This design was run with modified .lib files in place of the original ASAP7 PDK's. Gate delays, capacitances and power were changed (see the excerpt below), so these are not the results of the original ASAP7. The PDK's .lef, .gds and wire RC files are unchanged.

<file path="src/rtl/sfr_framer.sv">
// Serial frame receiver: hunts for a 4-bit sync word, then assembles BYTES_PER_FRAME
// bytes MSB-first into a one-deep output buffer. Define SFR_FRAMER_PARITY_EN for even parity.
module sfr_framer #(
    parameter logic [3:0] SYNC_WORD       = 4'hA,
    parameter int         BYTES_PER_FRAME = 4
) (
    input  logic       i_clk,
    input  logic       i_rst,
    input  logic       i_d,
    input  logic       i_en,
    input  logic       i_ready,
    output logic [7:0] o_data,
    output logic       o_valid,
    output logic       o_locked,
    output logic       o_overflow,
    output logic       o_perr
);

    // state | meaning
    // HUNT  | shifting serial bits into the window, waiting for SYNC_WORD
    // DATA  | assembling frame bytes; o_locked high
    typedef enum logic {HUNT, DATA} state_t;

`ifdef SFR_FRAMER_PARITY_EN
    localparam int         SHW      = 8;
    localparam logic [3:0] BIT_LAST = 4'd8;
`else
    localparam int         SHW      = 7;
    localparam logic [3:0] BIT_LAST = 4'd7;
`endif
    localparam logic [7:0] BYTE_LAST = 8'(BYTES_PER_FRAME - 1);

    state_t           state, state_nxt;
    logic [3:0]       win;
    logic [3:0]       win_shift;
    logic [3:0]       bit_cnt;
    logic [7:0]       byte_cnt;
    logic [SHW-1:0]   shreg;
    logic [7:0]       byte_val;
    logic             perr_val;
    logic             byte_done;
    logic             frame_done;
    logic             drain;

    assign o_locked = (state == DATA);

    always_comb begin
        state_nxt  = state;
        win_shift  = {win[2:0], i_d};
        byte_done  = 1'b0;
        frame_done = 1'b0;
        drain      = o_valid && i_ready;
`ifdef SFR_FRAMER_PARITY_EN
        // the last captured bit is the parity bit; the data byte is already complete
        byte_val   = shreg;
        perr_val   = ^{shreg, i_d};
`else
        byte_val   = {shreg, i_d};
        perr_val   = 1'b0;
`endif
        case (state)
            HUNT: begin
                if (i_en && (win_shift == SYNC_WORD)) begin
                    state_nxt = DATA;
                end
            end
            DATA: begin
                if (i_en && (bit_cnt == BIT_LAST)) begin
                    byte_done = 1'b1;
                    if (byte_cnt == BYTE_LAST) begin
                        frame_done = 1'b1;
                        state_nxt  = HUNT;
                    end
                end
            end
            default: state_nxt = HUNT;
        endcase
    end

    always_ff @(posedge i_clk or posedge i_rst) begin
        if (i_rst) begin
            state    <= HUNT;
            win      <= 4'h0;
            bit_cnt  <= 4'd0;
            byte_cnt <= 8'd0;
            shreg    <= '0;
        end else begin
            state <= state_nxt;
            if (i_en) begin
                if (state == HUNT) begin
                    win      <= win_shift;
                    bit_cnt  <= 4'd0;
                    byte_cnt <= 8'd0;
                end else if (byte_done) begin
                    bit_cnt <= 4'd0;
                    if (frame_done) begin
                        // a new sync must be built from four fresh bits
                        win      <= 4'h0;
                        byte_cnt <= 8'd0;
                    end else begin
                        byte_cnt <= byte_cnt + 8'd1;
                    end
                end else begin
                    bit_cnt <= bit_cnt + 4'd1;
                    shreg   <= {shreg[SHW-2:0], i_d};
                end
            end
        end
    end

    always_ff @(posedge i_clk or posedge i_rst) begin
        if (i_rst) begin
            o_data     <= 8'h00;
            o_valid    <= 1'b0;
            o_overflow <= 1'b0;
            o_perr     <= 1'b0;
        end else if (byte_done) begin
            if (!o_valid || i_ready) begin
                o_data  <= byte_val;
                o_perr  <= perr_val;
                o_valid <= 1'b1;
            end else begin
                o_overflow <= 1'b1;
            end
        end else if (drain) begin
            o_valid <= 1'b0;
        end
    end

endmodule

</file>
<file path="config.mk">
export PLATFORM = asap7
export DESIGN_NAME = sfr_framer
export DESIGN_NICKNAME = d
export VERILOG_FILES = /design/src/rtl/sfr_framer.sv
export SDC_FILE = /design/constraint.sdc
export NUM_CORES = 1
export LEC_CHECK = 0
export BC_NLDM_LIB_FILES = /design/modified/asap7sc7p5t_AO_RVT_FF_nldm_211120.lib /design/modified/asap7sc7p5t_INVBUF_RVT_FF_nldm_220122.lib /design/modified/asap7sc7p5t_OA_RVT_FF_nldm_211120.lib /design/modified/asap7sc7p5t_SIMPLE_RVT_FF_nldm_211120.lib /design/modified/asap7sc7p5t_SEQ_RVT_FF_nldm_220123.lib
export BUFFER_PORTS_ARGS = -buffer_cell BUFx2_ASAP7_75t_R
export CAP_MARGIN = 15
export CORE_UTILIZATION = 55
export CORNER = BC
export DETAILED_ROUTE_END_ITERATION = 8
export MAX_ROUTING_LAYER = M5
export PLACE_DENSITY_LB_ADDON = 0.05
export SETUP_SLACK_MARGIN = 30.0
export SLEW_MARGIN = 40
export SYNTH_ARGS = -nofsm -noshare
export SYNTH_HDL_FRONTEND = slang
export SYNTH_SLANG_ARGS = --single-unit
</file>
<file path="constraint.sdc">
# times in ps, capacitances in fF
create_clock -name i_clk -period 210 [get_ports i_clk]
set_input_delay 21 -clock i_clk [delete_from_list [all_inputs] [get_ports i_clk]]
set_output_delay 21 -clock i_clk [all_outputs]
set_load 3 [all_outputs]
</file>
<file path="asap7_excerpts/config.mk">
# From asap7/config.mk (excerpt)
# A value set with ?= is a default, which the design's own settings replace.
export DONT_USE_CELLS          = *x1p*_ASAP7* *xp*_ASAP7*
export DONT_USE_CELLS          += SDF* ICG*
export IO_PLACER_H             ?= M4
export IO_PLACER_V             ?= M5
export MIN_ROUTING_LAYER       ?= M2
export MIN_CLK_ROUTING_LAYER   ?= M4
export MAX_ROUTING_LAYER       ?= M7
</file>
<file path="asap7_excerpts/tech.lef">
# From asap7/lef/asap7_tech_1x_201209.lef (excerpt)
LAYER M2
  TYPE ROUTING ;
  DIRECTION HORIZONTAL ;
  WIDTH 0.018 ;
  PITCH 0.045 0.036 ;
END M2
LAYER M3
  TYPE ROUTING ;
  DIRECTION VERTICAL ;
  PITCH 0.036 ;
  WIDTH 0.018 ;
END M3
LAYER M4
  TYPE ROUTING ;
  DIRECTION HORIZONTAL ;
  PITCH 0.048 ;
  WIDTH 0.024 ;
END M4
LAYER M5
  TYPE ROUTING ;
  DIRECTION VERTICAL ;
  PITCH 0.048 ;
  WIDTH 0.024 ;
END M5
LAYER M6
  TYPE ROUTING ;
  DIRECTION HORIZONTAL ;
  PITCH 0.064 ;
  WIDTH 0.032 ;
END M6
LAYER M7
  TYPE ROUTING ;
  DIRECTION VERTICAL ;
  PITCH 0.064 ;
  WIDTH 0.032 ;
  TYPE ROUTING ;
  DIRECTION VERTICAL ;
END M7
# From asap7/lef/asap7sc7p5t_28_R_1x_220121a.lef (excerpt)
SITE asap7sc7p5t
  CLASS CORE ;
  SIZE 0.054 BY 0.270 ;
END asap7sc7p5t
</file>
<file path="asap7_excerpts/setRC.tcl">
# From asap7/setRC.tcl (excerpt)
# Resistance in kohm and capacitance in fF, per um of wire. Final timing uses extracted values instead.
set_layer_rc -layer M2 -resistance 4.62311E-02 -capacitance 1.84542E-01
set_layer_rc -layer M3 -resistance 3.63251E-02 -capacitance 1.53955E-01
set_layer_rc -layer M4 -resistance 2.03083E-02 -capacitance 1.89434E-01
set_layer_rc -layer M5 -resistance 1.93005E-02 -capacitance 1.71593E-01
set_layer_rc -layer M6 -resistance 1.18619E-02 -capacitance 1.76146E-01
set_layer_rc -layer M7 -resistance 1.25311E-02 -capacitance 1.47030E-01
set_wire_rc -signal -resistance 3.23151E-02 -capacitance 1.73323E-01
set_wire_rc -clock -resistance 5.13971E-02 -capacitance 1.44549E-01
</file>
<file path="asap7_excerpts/modified/cells.lib">
/* Modified .lib (not the original ASAP7 values) */
/* An excerpt, not the whole library; the values are the modified ones that the flow read. Cells:
   for some kinds of gate, the type with the most instances after synthesis. It also covers part of
   the worst setup path after layout. Delay tables are given for some arcs of that path, cut to the
   rows and columns near its slews and loads. Of an arc's conditions, only those that set its delay
   on the path are kept. The other tables are samples, cut to their first index points. All files
   have the units and conditions of the first. Everything else is left out. */
/* /design/modified/asap7sc7p5t_AO_RVT_FF_nldm_211120.lib (modified) */
library (asap7sc7p5t_AO_RVT_FF_nldm_211120) {
  delay_model : table_lookup;
  capacitive_load_unit (1,ff);
  leakage_power_unit : "1pW";
  time_unit : "1ps";
  voltage_unit : "1V";
  nom_voltage : 0.77;
  lu_table_template (delay_template_7x7_x1) {
    variable_1 : input_net_transition;
    variable_2 : total_output_net_capacitance;
  }
  power_lut_template (power_template_7x7_x1) {
    variable_1 : input_transition_time;
    variable_2 : total_output_net_capacitance;
  }
  cell (AO21x1_ASAP7_75t_R) {
    area : 0.08748;
    pin (Y) {
      direction : output;
      function : "(A1 * A2) + (B)";
      max_capacitance : 46.08;
      timing () {
        related_pin : "A1";
        timing_sense : positive_unate;
        timing_type : combinational;
        cell_rise (delay_template_7x7_x1) {
          index_1 ("10, 20, 40");
          index_2 ("2.88, 5.76, 11.52");
          values ( \
            "23.0291, 32.087, 49.9446", \
            "24.841, 33.9456, 51.8212", \
            "27.3056, 36.5047, 54.4703" \
          );
        }
      }
    }
    pin (A1) {
      direction : input;
      capacitance : 0.496006;
    }
    pin (A2) {
      direction : input;
      capacitance : 0.507338;
    }
    pin (B) {
      direction : input;
      capacitance : 0.50757;
    }
  }
  cell (AO221x1_ASAP7_75t_R) {
    area : 0.1458;
    pin (Y) {
      direction : output;
      function : "(A1 * A2) + (B1 * B2) + (C)";
      max_capacitance : 46.08;
      timing () {
        related_pin : "A1";
        timing_sense : positive_unate;
        timing_type : combinational;
        when : "(A2 * !B1 * !B2 * !C)";
        cell_rise (delay_template_7x7_x1) {
          index_1 ("40, 80, 160");
          index_2 ("0.72, 1.44, 2.88");
          values ( \
            "34.6922, 37.7499, 42.9335", \
            "43.075, 46.1473, 51.3554", \
            "54.5756, 57.8884, 63.2695" \
          );
        }
      }
    }
    pin (A1) {
      direction : input;
      capacitance : 0.419518;
    }
    pin (A2) {
      direction : input;
      capacitance : 0.39217;
    }
    pin (B1) {
      direction : input;
      capacitance : 0.456348;
    }
    pin (B2) {
      direction : input;
      capacitance : 0.430069;
    }
    pin (C) {
      direction : input;
      capacitance : 0.42753;
    }
  }
  cell (AOI21x1_ASAP7_75t_R) {
    area : 0.11664;
    leakage_power () {
      value : 105.03;
    }
    pin (Y) {
      direction : output;
      function : "(!A1 * !B) + (!A2 * !B)";
      max_capacitance : 23.04;
      internal_power () {
        related_pin : "B";
        when : "(!A1 * !A2)";
        rise_power (power_template_7x7_x1) {
          index_1 ("5, 10, 20");
          index_2 ("0.36, 0.72, 1.44");
          values ( \
            "0.34104, 0.346061, 0.35128", \
            "0.335301, 0.338086, 0.343", \
            "0.339758, 0.340754, 0.342543" \
          );
        }
      }
    }
    pin (A1) {
      direction : input;
      capacitance : 0.991832;
    }
    pin (A2) {
      direction : input;
      capacitance : 0.871816;
    }
    pin (B) {
      direction : input;
      capacitance : 0.993296;
    }
  }
}
/* /design/modified/asap7sc7p5t_INVBUF_RVT_FF_nldm_220122.lib (modified) */
library (asap7sc7p5t_INVBUF_RVT_FF_nldm_211120) {
  lu_table_template (delay_template_7x7_x1) {
    variable_1 : input_net_transition;
    variable_2 : total_output_net_capacitance;
  }
  cell (BUFx2_ASAP7_75t_R) {
    area : 0.0729;
    leakage_power () {
      value : 118.291;
    }
    pin (Y) {
      direction : output;
      function : "A";
      max_capacitance : 92.16;
    }
    pin (A) {
      direction : input;
      capacitance : 0.54819;
    }
  }
  cell (BUFx3_ASAP7_75t_R) {
    area : 0.08748;
    pin (Y) {
      direction : output;
      function : "A";
      max_capacitance : 92.16;
      timing () {
        related_pin : "A";
        timing_sense : positive_unate;
        timing_type : combinational;
        cell_rise (delay_template_7x7_x1) {
          index_1 ("10, 20, 40");
          index_2 ("1.44, 2.88, 5.76, 11.52");
          values ( \
            "17.5913, 19.802, 23.6703, 30.7818", \
            "21.2062, 23.4433, 27.3285, 34.3824", \
            "25.992, 28.3122, 32.2411, 39.4186" \
          );
        }
      }
    }
    pin (A) {
      direction : input;
      capacitance : 0.658837;
    }
  }
  cell (INVx1_ASAP7_75t_R) {
    area : 0.04374;
    leakage_power () {
      value : 36.5301;
    }
    pin (Y) {
      direction : output;
      function : "!A";
      max_capacitance : 46.08;
      timing () {
        related_pin : "A";
        timing_sense : negative_unate;
        timing_type : combinational;
        cell_rise (delay_template_7x7_x1) {
          index_1 ("5, 10");
          index_2 ("0.72, 1.44");
          values ( \
            "4.68473, 6.46604", \
            "6.01789, 7.98289" \
          );
        }
      }
    }
    pin (A) {
      direction : input;
      capacitance : 0.587996;
    }
  }
}
/* /design/modified/asap7sc7p5t_OA_RVT_FF_nldm_211120.lib (modified) */
library (asap7sc7p5t_OA_RVT_FF_nldm_211120) {
  lu_table_template (delay_template_7x7_x1) {
    variable_1 : input_net_transition;
    variable_2 : total_output_net_capacitance;
  }
  cell (OAI21x1_ASAP7_75t_R) {
    area : 0.11664;
    leakage_power () {
      value : 124.541;
    }
    pin (Y) {
      direction : output;
      function : "(!A1 * !A2) + (!B)";
      max_capacitance : 46.08;
      timing () {
        related_pin : "A1";
        timing_sense : negative_unate;
        timing_type : combinational;
        cell_rise (delay_template_7x7_x1) {
          index_1 ("5, 10");
          index_2 ("0.72, 1.44");
          values ( \
            "8.08155, 10.1124", \
            "9.67729, 11.6763" \
          );
        }
      }
    }
    pin (A1) {
      direction : input;
      capacitance : 1.1029;
    }
    pin (A2) {
      direction : input;
      capacitance : 0.960239;
    }
    pin (B) {
      direction : input;
      capacitance : 1.22721;
    }
  }
}
/* /design/modified/asap7sc7p5t_SIMPLE_RVT_FF_nldm_211120.lib (modified) */
library (asap7sc7p5t_SIMPLE_RVT_FF_nldm_250407) {
  lu_table_template (delay_template_7x7) {
    variable_1 : input_net_transition;
    variable_2 : total_output_net_capacitance;
  }
  power_lut_template (power_template_7x7) {
    variable_1 : input_transition_time;
    variable_2 : total_output_net_capacitance;
  }
  cell (AND3x1_ASAP7_75t_R) {
    area : 0.08748;
    cell_leakage_power : 56.7444;
    leakage_power () {
      value : 56.7444;
    }
    pin (Y) {
      direction : output;
      function : "(A * B * C)";
      max_capacitance : 46.08;
      timing () {
        related_pin : "A";
        timing_sense : positive_unate;
        timing_type : combinational;
        cell_rise (delay_template_7x7) {
          index_1 ("5, 10");
          index_2 ("0.72, 1.44, 2.88");
          values ( \
            "18.7602, 21.8093, 27.0157", \
            "20.2559, 23.2879, 28.4862" \
          );
        }
      }
      internal_power () {
        related_pin : "C";
        rise_power (power_template_7x7) {
          index_1 ("5, 10");
          index_2 ("0.72, 1.44");
          values ( \
            "0.46352, 0.476108", \
            "0.449852, 0.462304" \
          );
        }
      }
    }
    pin (A) {
      direction : input;
      capacitance : 0.503058;
    }
    pin (B) {
      direction : input;
      capacitance : 0.471584;
    }
    pin (C) {
      direction : input;
      capacitance : 0.496971;
    }
  }
  cell (NAND2x1_ASAP7_75t_R) {
    area : 0.08748;
    cell_leakage_power : 81.7855;
    leakage_power () {
      value : 81.7855;
    }
    pin (Y) {
      direction : output;
      function : "(!A) + (!B)";
      max_capacitance : 46.08;
      timing () {
        related_pin : "A";
        timing_sense : negative_unate;
        timing_type : combinational;
        cell_rise (delay_template_7x7) {
          index_1 ("5, 10, 20");
          index_2 ("0.72, 1.44, 2.88");
          values ( \
            "10.6243, 13.3674, 18.6995", \
            "12.8698, 15.6292, 20.9977", \
            "16.8432, 20.1265, 25.7067" \
          );
        }
      }
    }
    pin (A) {
      direction : input;
      capacitance : 1.1653;
    }
    pin (B) {
      direction : input;
      capacitance : 1.16699;
    }
  }
  cell (NOR2x1_ASAP7_75t_R) {
    area : 0.08748;
    cell_leakage_power : 38.992;
    leakage_power () {
      value : 38.992;
    }
    pin (Y) {
      direction : output;
      function : "(!A * !B)";
      max_capacitance : 46.08;
      timing () {
        related_pin : "A";
        timing_sense : negative_unate;
        timing_type : combinational;
        cell_rise (delay_template_7x7) {
          index_1 ("5, 10");
          index_2 ("0.72, 1.44");
          values ( \
            "4.87375, 6.23068", \
            "5.74918, 7.14942" \
          );
        }
      }
    }
    pin (A) {
      direction : input;
      capacitance : 0.806186;
    }
    pin (B) {
      direction : input;
      capacitance : 0.817101;
    }
  }
  cell (OR3x1_ASAP7_75t_R) {
    area : 0.08748;
    pin (Y) {
      direction : output;
      function : "(A) + (B) + (C)";
      max_capacitance : 46.08;
      timing () {
        related_pin : "B";
        timing_sense : positive_unate;
        timing_type : combinational;
        cell_rise (delay_template_7x7) {
          index_1 ("10, 20");
          index_2 ("5.76, 11.52");
          values ( \
            "19.679, 31.322", \
            "21.4056, 33.0557" \
          );
        }
      }
    }
    pin (A) {
      direction : input;
      capacitance : 0.53603;
    }
    pin (B) {
      direction : input;
      capacitance : 0.502813;
    }
    pin (C) {
      direction : input;
      capacitance : 0.52994;
    }
  }
  cell (OR4x1_ASAP7_75t_R) {
    area : 0.10206;
    cell_leakage_power : 42.3399;
    leakage_power () {
      value : 42.3399;
    }
    pin (Y) {
      direction : output;
      function : "(A) + (B) + (C) + (D)";
      max_capacitance : 46.08;
    }
    pin (A) {
      direction : input;
      capacitance : 0.538683;
    }
    pin (B) {
      direction : input;
      capacitance : 0.503189;
    }
    pin (C) {
      direction : input;
      capacitance : 0.502114;
    }
    pin (D) {
      direction : input;
      capacitance : 0.516963;
    }
  }
  cell (TIEHIx1_ASAP7_75t_R) {
    area : 0.04374;
    cell_leakage_power : 1.16754;
    leakage_power () {
      value : 1.16754;
    }
    pin (H) {
      direction : output;
      function : "1";
    }
  }
  cell (XNOR2x2_ASAP7_75t_R) {
    area : 0.16038;
    cell_leakage_power : 149.734;
    leakage_power () {
      value : 149.734;
    }
    pin (Y) {
      direction : output;
      function : "(A * B) + (!A * !B)";
      max_capacitance : 92.16;
      timing () {
        related_pin : "A";
        timing_sense : non_unate;
        timing_type : combinational;
        cell_rise (delay_template_7x7) {
          index_1 ("5, 10, 20");
          index_2 ("1.44, 2.88");
          values ( \
            "28.4074, 31.5137", \
            "29.9903, 33.104", \
            "32.7607, 35.8704" \
          );
        }
      }
    }
    pin (A) {
      direction : input;
      capacitance : 0.822502;
    }
    pin (B) {
      direction : input;
      capacitance : 0.770898;
    }
  }
}
/* /design/modified/asap7sc7p5t_SEQ_RVT_FF_nldm_220123.lib (modified) */
library (asap7sc7p5t_SEQ_RVT_FF_nldm_220123) {
  lu_table_template (delay_template_7x7) {
    variable_1 : input_net_transition;
    variable_2 : total_output_net_capacitance;
  }
  power_lut_template (passive_power_template_7x1) {
    variable_1 : input_transition_time;
  }
  cell (DFFASRHQNx1_ASAP7_75t_R) {
    area : 0.37908;
    leakage_power () {
      value : 202.111;
    }
    pin (QN) {
      direction : output;
      function : "IQN";
      max_capacitance : 46.08;
      timing () {
        related_pin : "CLK";
        timing_sense : non_unate;
        timing_type : rising_edge;
        cell_rise (delay_template_7x7) {
          index_1 ("10, 20, 40, 80");
          index_2 ("1.44, 2.88");
          values ( \
            "42.001, 47.8334", \
            "44.7092, 50.5411", \
            "48.6359, 54.4694", \
            "53.786, 59.6159" \
          );
        }
      }
    }
    pin (CLK) {
      direction : input;
      capacitance : 0.543404;
      internal_power () {
        when : "(!D * !RESETN * !SETN * !QN)";
        rise_power (passive_power_template_7x1) {
          index_1 ("5, 10, 20");
          values ( \
            "0.317775, 0.313177, 0.308723" \
          );
        }
      }
    }
    pin (D) {
      direction : input;
      capacitance : 0.673303;
    }
    pin (RESETN) {
      direction : input;
      capacitance : 0.867142;
    }
    pin (SETN) {
      direction : input;
      capacitance : 1.25762;
    }
    ff (IQN,IQNN) {
      clear : "!SETN";
      clocked_on : "CLK";
      next_state : "!D";
      preset : "!RESETN";
    }
  }
}
</file>
# results with the modified .lib
# Use of the excerpt's cells after synthesis
synth_cells_by_type:
  columns: ["lib_cell", "count", "total_area_um2"]
  rows:
  - ["DFFASRHQNx1", 33, 12.510]
  - ["INVx1", 25, 1.094]
  - ["AOI21x1", 17, 1.983]
  - ["AND3x1", 17, 1.487]
  - ["AO21x1", 7, 0.612]
  - ["NAND2x1", 7, 0.612]
  - ["NOR2x1", 6, 0.525]
  - ["OAI21x1", 4, 0.467]
  - ["BUFx2", 4, 0.292]
  - ["OR4x1", 3, 0.306]
  - ["AO221x1", 2, 0.292]
  - ["OR3x1", 2, 0.175]
  - ["XNOR2x2", 1, 0.160]
  - ["BUFx3", 1, 0.087]
  - ["TIEHIx1", 1, 0.044]
  - ["other types (18)", 36, 4.491]
  - ["total", 166, 25.136]

# Cell delays on the worst setup path of the routed design
# With extracted wires. A load is pins plus wire; the timer also models wire resistance, so a delay can differ from the table's value at that load.
layout_path_start:
  path_kind: "reg-to-reg"
  launch_clk_at_ps: 52.0
layout_path_arcs:
  columns: ["lib_cell", "arc", "edges", "input_wire_delay_ps", "input_slew_ps", "fanout", "load_fF", "arc_delay_ps"]
  rows:
  - ["DFFASRHQNx1", "CLK to QN", "rise to rise", 0.0, 32.8, 2, 1.47, 47.3]
  - ["BUFx3", "A to Y", "rise to rise", 0.1, 18.5, 4, 3.34, 23.4]
  - ["OR3x1", "B to Y", "rise to rise", 0.3, 13.8, 10, 6.65, 21.5]
  - ["AO21x1", "A1 to Y", "rise to rise", 0.1, 33.8, 7, 5.53, 34.5]
  - ["AO221x1", "A1 to Y", "rise to rise", 0.8, 44.1, 1, 0.73, 35.6]
layout_capture:
  arrival_time_ps: 215.7
  required_ps: 248.2
  slack_ps: 32.6

# results with the modified .lib
==> metrics.sh <==
RUN_STATUS='finished, final reports clean'
WORST_PATH_ARRIVAL_TIME_PS=216
R2R_START='bit_cnt[2]'
NETLIST.AREA_LEADER.SHARE_PCT=49.8
REPORT.FINAL.SLEW_VIOL_COUNT=0
BOUNDARYPINS=17
GRT_PASS1_VIAS=1517
TIMING_WORST_SLEW_PIN_VALUE_PS=102
REG2REG_SETUP_SLACK_PS=33
SYNTH_SEQ_AREA_SHARE_PCT=49.8
CORE.ROWCOUNT=24
FINAL_CELL_AREA_UM2=29.7
CTS-HTREE-LEVELS=2
FINAL_PERIOD_MINUS_WORST_SETUP_SLACK_PS=177
NUMBER_OF_CELLS_PRODUCED_BY_SYNTHESIS=166
MAXCLOCKFREQUENCY_GHz=5.64
WORSTHOLDPATHTYPE='in -> async'
POST-SYNTH-TOP-COUNT-CELL='DFFASRHQNx1_ASAP7_75t_R'
IO_BUF_COUNT=15
RSZ0062_AT_GRT='yes'
DR.PASS1.ITERS=3
R2R.WORST_PATH.CELLS=4
CRIT_PATH_MAX_FANOUT=10
GRT_USAGE_PCT=9.18
POST_SYNTH_MAIN_AREA_CONTRIBUTORS='DFFASRHQNx1_ASAP7_75t_R, AOI21x1_ASAP7_75t_R, AND3x1_ASAP7_75t_R'
CLK_PIN_SLEW_PS=33
VDD.IR_DROP.WORST_V=0.00513
CLOCKBUFFERDEPTH=2
GRT_PASS1_WL_UM=695
ROUTE.DETAILED.DRC=0
SETUP_VIOLATIONS=0
TOTAL_CLOCK_SINKS=33
ASYNCSETRESETFLOPFRACSYNTH_PCT=100
TIMING.CRITICAL_PATH.REQUIRED_PS=248
YS_FF_LATCH=33
DIE_AR_UM2=76.7
MAXSLEWHEADROOM_PCT=68.2
SYNTH_COMMON_CELLS='DFFASRHQNx1_ASAP7_75t_R, INVx1_ASAP7_75t_R, AND3x1_ASAP7_75t_R, AOI21x1_ASAP7_75t_R'
POST_SYNTH.CELL_AREA_AVG_UM2=0.151
TIMING.CRITICAL_PATH.BUF_INV=1
AREAGROWTHSYNTHTOFINISH_PCT=18.1
FINAL_UTIL_PCT=68.4
ROUTE.VIAS.TOTAL=1646
INITIAL_CORE_UTIL_PCT=57.9
LARGEST_NET_DEGREE_AT_THE_START_OF_GLOBAL_ROUTING=34
GR-TOTAL-OVERFLOW=0
MAPPEDNETLISTAREA_UM2=25.1
NETS=227
POWER-PER-CELL-AREA_nW_PER_UM2=32100
DIE_X_UM=8.76
CP_STARTPOINT_KIND='register'
DRT_ITER0_MARKERS=25
MIN_PERIOD_OVER_PERIOD_PCT=84.5
DOMINANTREGCELLSYNTH='DFFASRHQNx1_ASAP7_75t_R'
CTS.ROOT.BUFFER_CELL='BUFx2_ASAP7_75t_R'
LAYOUT-DRIVE-GT1-SHARE_PCT=25.7
CRITPATHSLOWESTCELL='DFFASRHQNx1_ASAP7_75t_R'
NETLIST-CELL-TYPE-COUNT=33
CRIT-REG2REG-CAPTURE='byte_cnt[3]'
LARGEST_STAGE_DELAY_ON_THE_CRITICAL_PATH_PS=47
ROUTEDWLPERCELL_UM=1.51
WORST_PATH_DOMINANT_CELL_FAMILY='compound AO/OA/AOI/OAI gates'
PLACE_HPWL_UM=297
ROUTED_WIRELENGTH_UM=407
CLKLATENCYLATEPIN_PS=52
CRITICAL_PATH.CELL_CHAIN='BUFx3 > OR3x1 > AO21x1 > AO221x1'
AVGVIACOUNTPERCELL=6.10
ANT_NETS=0
ANTENNA_CELLS_INSERTED=0
MAX_CAP_VIOLATIONS=0
FIN_SKEW_PS=4.39
GP_ROUTABILITY_CONGESTION=0.540
TOTALNEGATIVESETUPSLACK_PS=0
HOLD_VIOL_FINAL=0
SYNTHDOMINANTAREACELLTYPE='DFFASRHQNx1_ASAP7_75t_R'
POWER.STATIC_LEAKAGE_nW=16.2
CORE_AREA_UM2=43.4
WORST_SETUP_PATH_END_KIND='register'
TIMING_WORST_SETUP_PATH_TYPE='reg -> reg'
PLACED_AREA_UM2=28.4
CTS_TREE='built'
YOSYSWARNINGS=1
FLOORPLAN.DIE.HEIGHT_UM=8.76
CTS-BUFFERS-INSERTED=5
how the worst max path moves through the flow:
stage / cells past startpoint / endpoint / slack (ps) / start
2_1_floorplan: 7 / byte_cnt[3] / 27 / bit_cnt[0]
5_1_grt: 4 / byte_cnt[6] / 29 / o_locked
3_5_place_dp: 4 / o_data[7] / 25 / bit_cnt[1]
6_report: 4 / byte_cnt[3] / 33 / bit_cnt[2]
4_1_cts: 4 / byte_cnt[6] / 32 / o_locked
3_3_place_gp: 4 / o_data[4] / 29 / bit_cnt[1]
logic make-up (layout without fill, tap and decap cells):
family / count (synthesis) / in the layout / synth area share, %
and+or+nand+nor: 51 / 52 / 19.2
AOI/OAI and AO/OA: 44 / 44 / 21.6
buffers and inverters: 35 / 58 / 8.41
DFF: 33 / 33 / 49.8
other: 2 / 34 / 0.348
xor gates and xnor gates: 1 / 1 / 0.638
tightest hold or removal path: stages:
cell and delay [ps]:
BUFx2_ASAP7_75t_R 14, INVx1_ASAP7_75t_R 5, BUFx3_ASAP7_75t_R 46
layout make-up:
class / instances / area, um2
tie cells: 34 / 1.49
clock buffers: 5 / 0.365
well taps: 48 / 1.40
flip-flops and latches: 33 / 12.5
fillers: 224 / 13.7
clock inverters: 2 / 0.160
inverters: 26 / 1.18
repair buffers: 25 / 1.97
multi-input cells: 97 / 10.6
sequential cells by signal (all words and copies together), names as in the netlist:
register / flops
byte_cnt: 8
shreg: 7
o_overflow: 1
o_data: 8
o_locked: 1
o_valid: 1
bit_cnt: 4
win: 3
power by group:
| group | internal, mW | switching, mW |
|---|---|---|
| logic | 0.203 | 0.209 |
| registers | 0.339 | 0.0813 |
| clock network | 0.0358 | 0.0846 |
| total | 0.578 | 0.375 |
through the flow:
stage	power (mW)	setup slack [ps]	std cells	hold slack, ps
6_report	0.953	32.6	270	3.37
5_1_grt	0.986	29.1	270	3.14
4_1_cts	0.952	32.1	268	0.198
3_5_place_dp	0.821	24.9	255	37.4
3_3_place_gp	0.812	28.8	255	37.2
2_1_floorplan	0.775	27.2	198	25.5
placed cells by master (no fill, tap or decap), drive strengths merged, types with 3 or more instances in the layout:
cell type	Yosys	layout
AND2	6	6
OA21	4	4
AOI21	17	17
DFFASRHQN	33	33
NOR2	6	6
AND3	17	17
NAND2	7	7
AND4	4	4
INV	26	28
OR2	3	3
BUF	9	30
TIEHI	1	33
OR4	3	3
OAI21	4	4
AO21	8	8
routing by layer:
| metal | GRT usage [%] | share of wire [%] | routed length, um |
|---|---|---|---|
| M7 | - | 0 | 0 |
| M6 | - | 0 | 0 |
| M5 | 2.30 | 2.2 | 9 |
| M4 | 2.68 | 7.4 | 30 |
| M3 | 14.1 | 50 | 204 |
| M2 | 15.4 | 40 | 163 |
repair_timing:
item,in CTS,in global routing
setup buffers,2,1
endpoints found under the hold margin,6,1
resized for setup,2,1
hold buffers,3,1
pin swaps,1,0
gates cloned,1,0
setup endpoints to repair,10,3
Power figures use the tool's default switching activity.
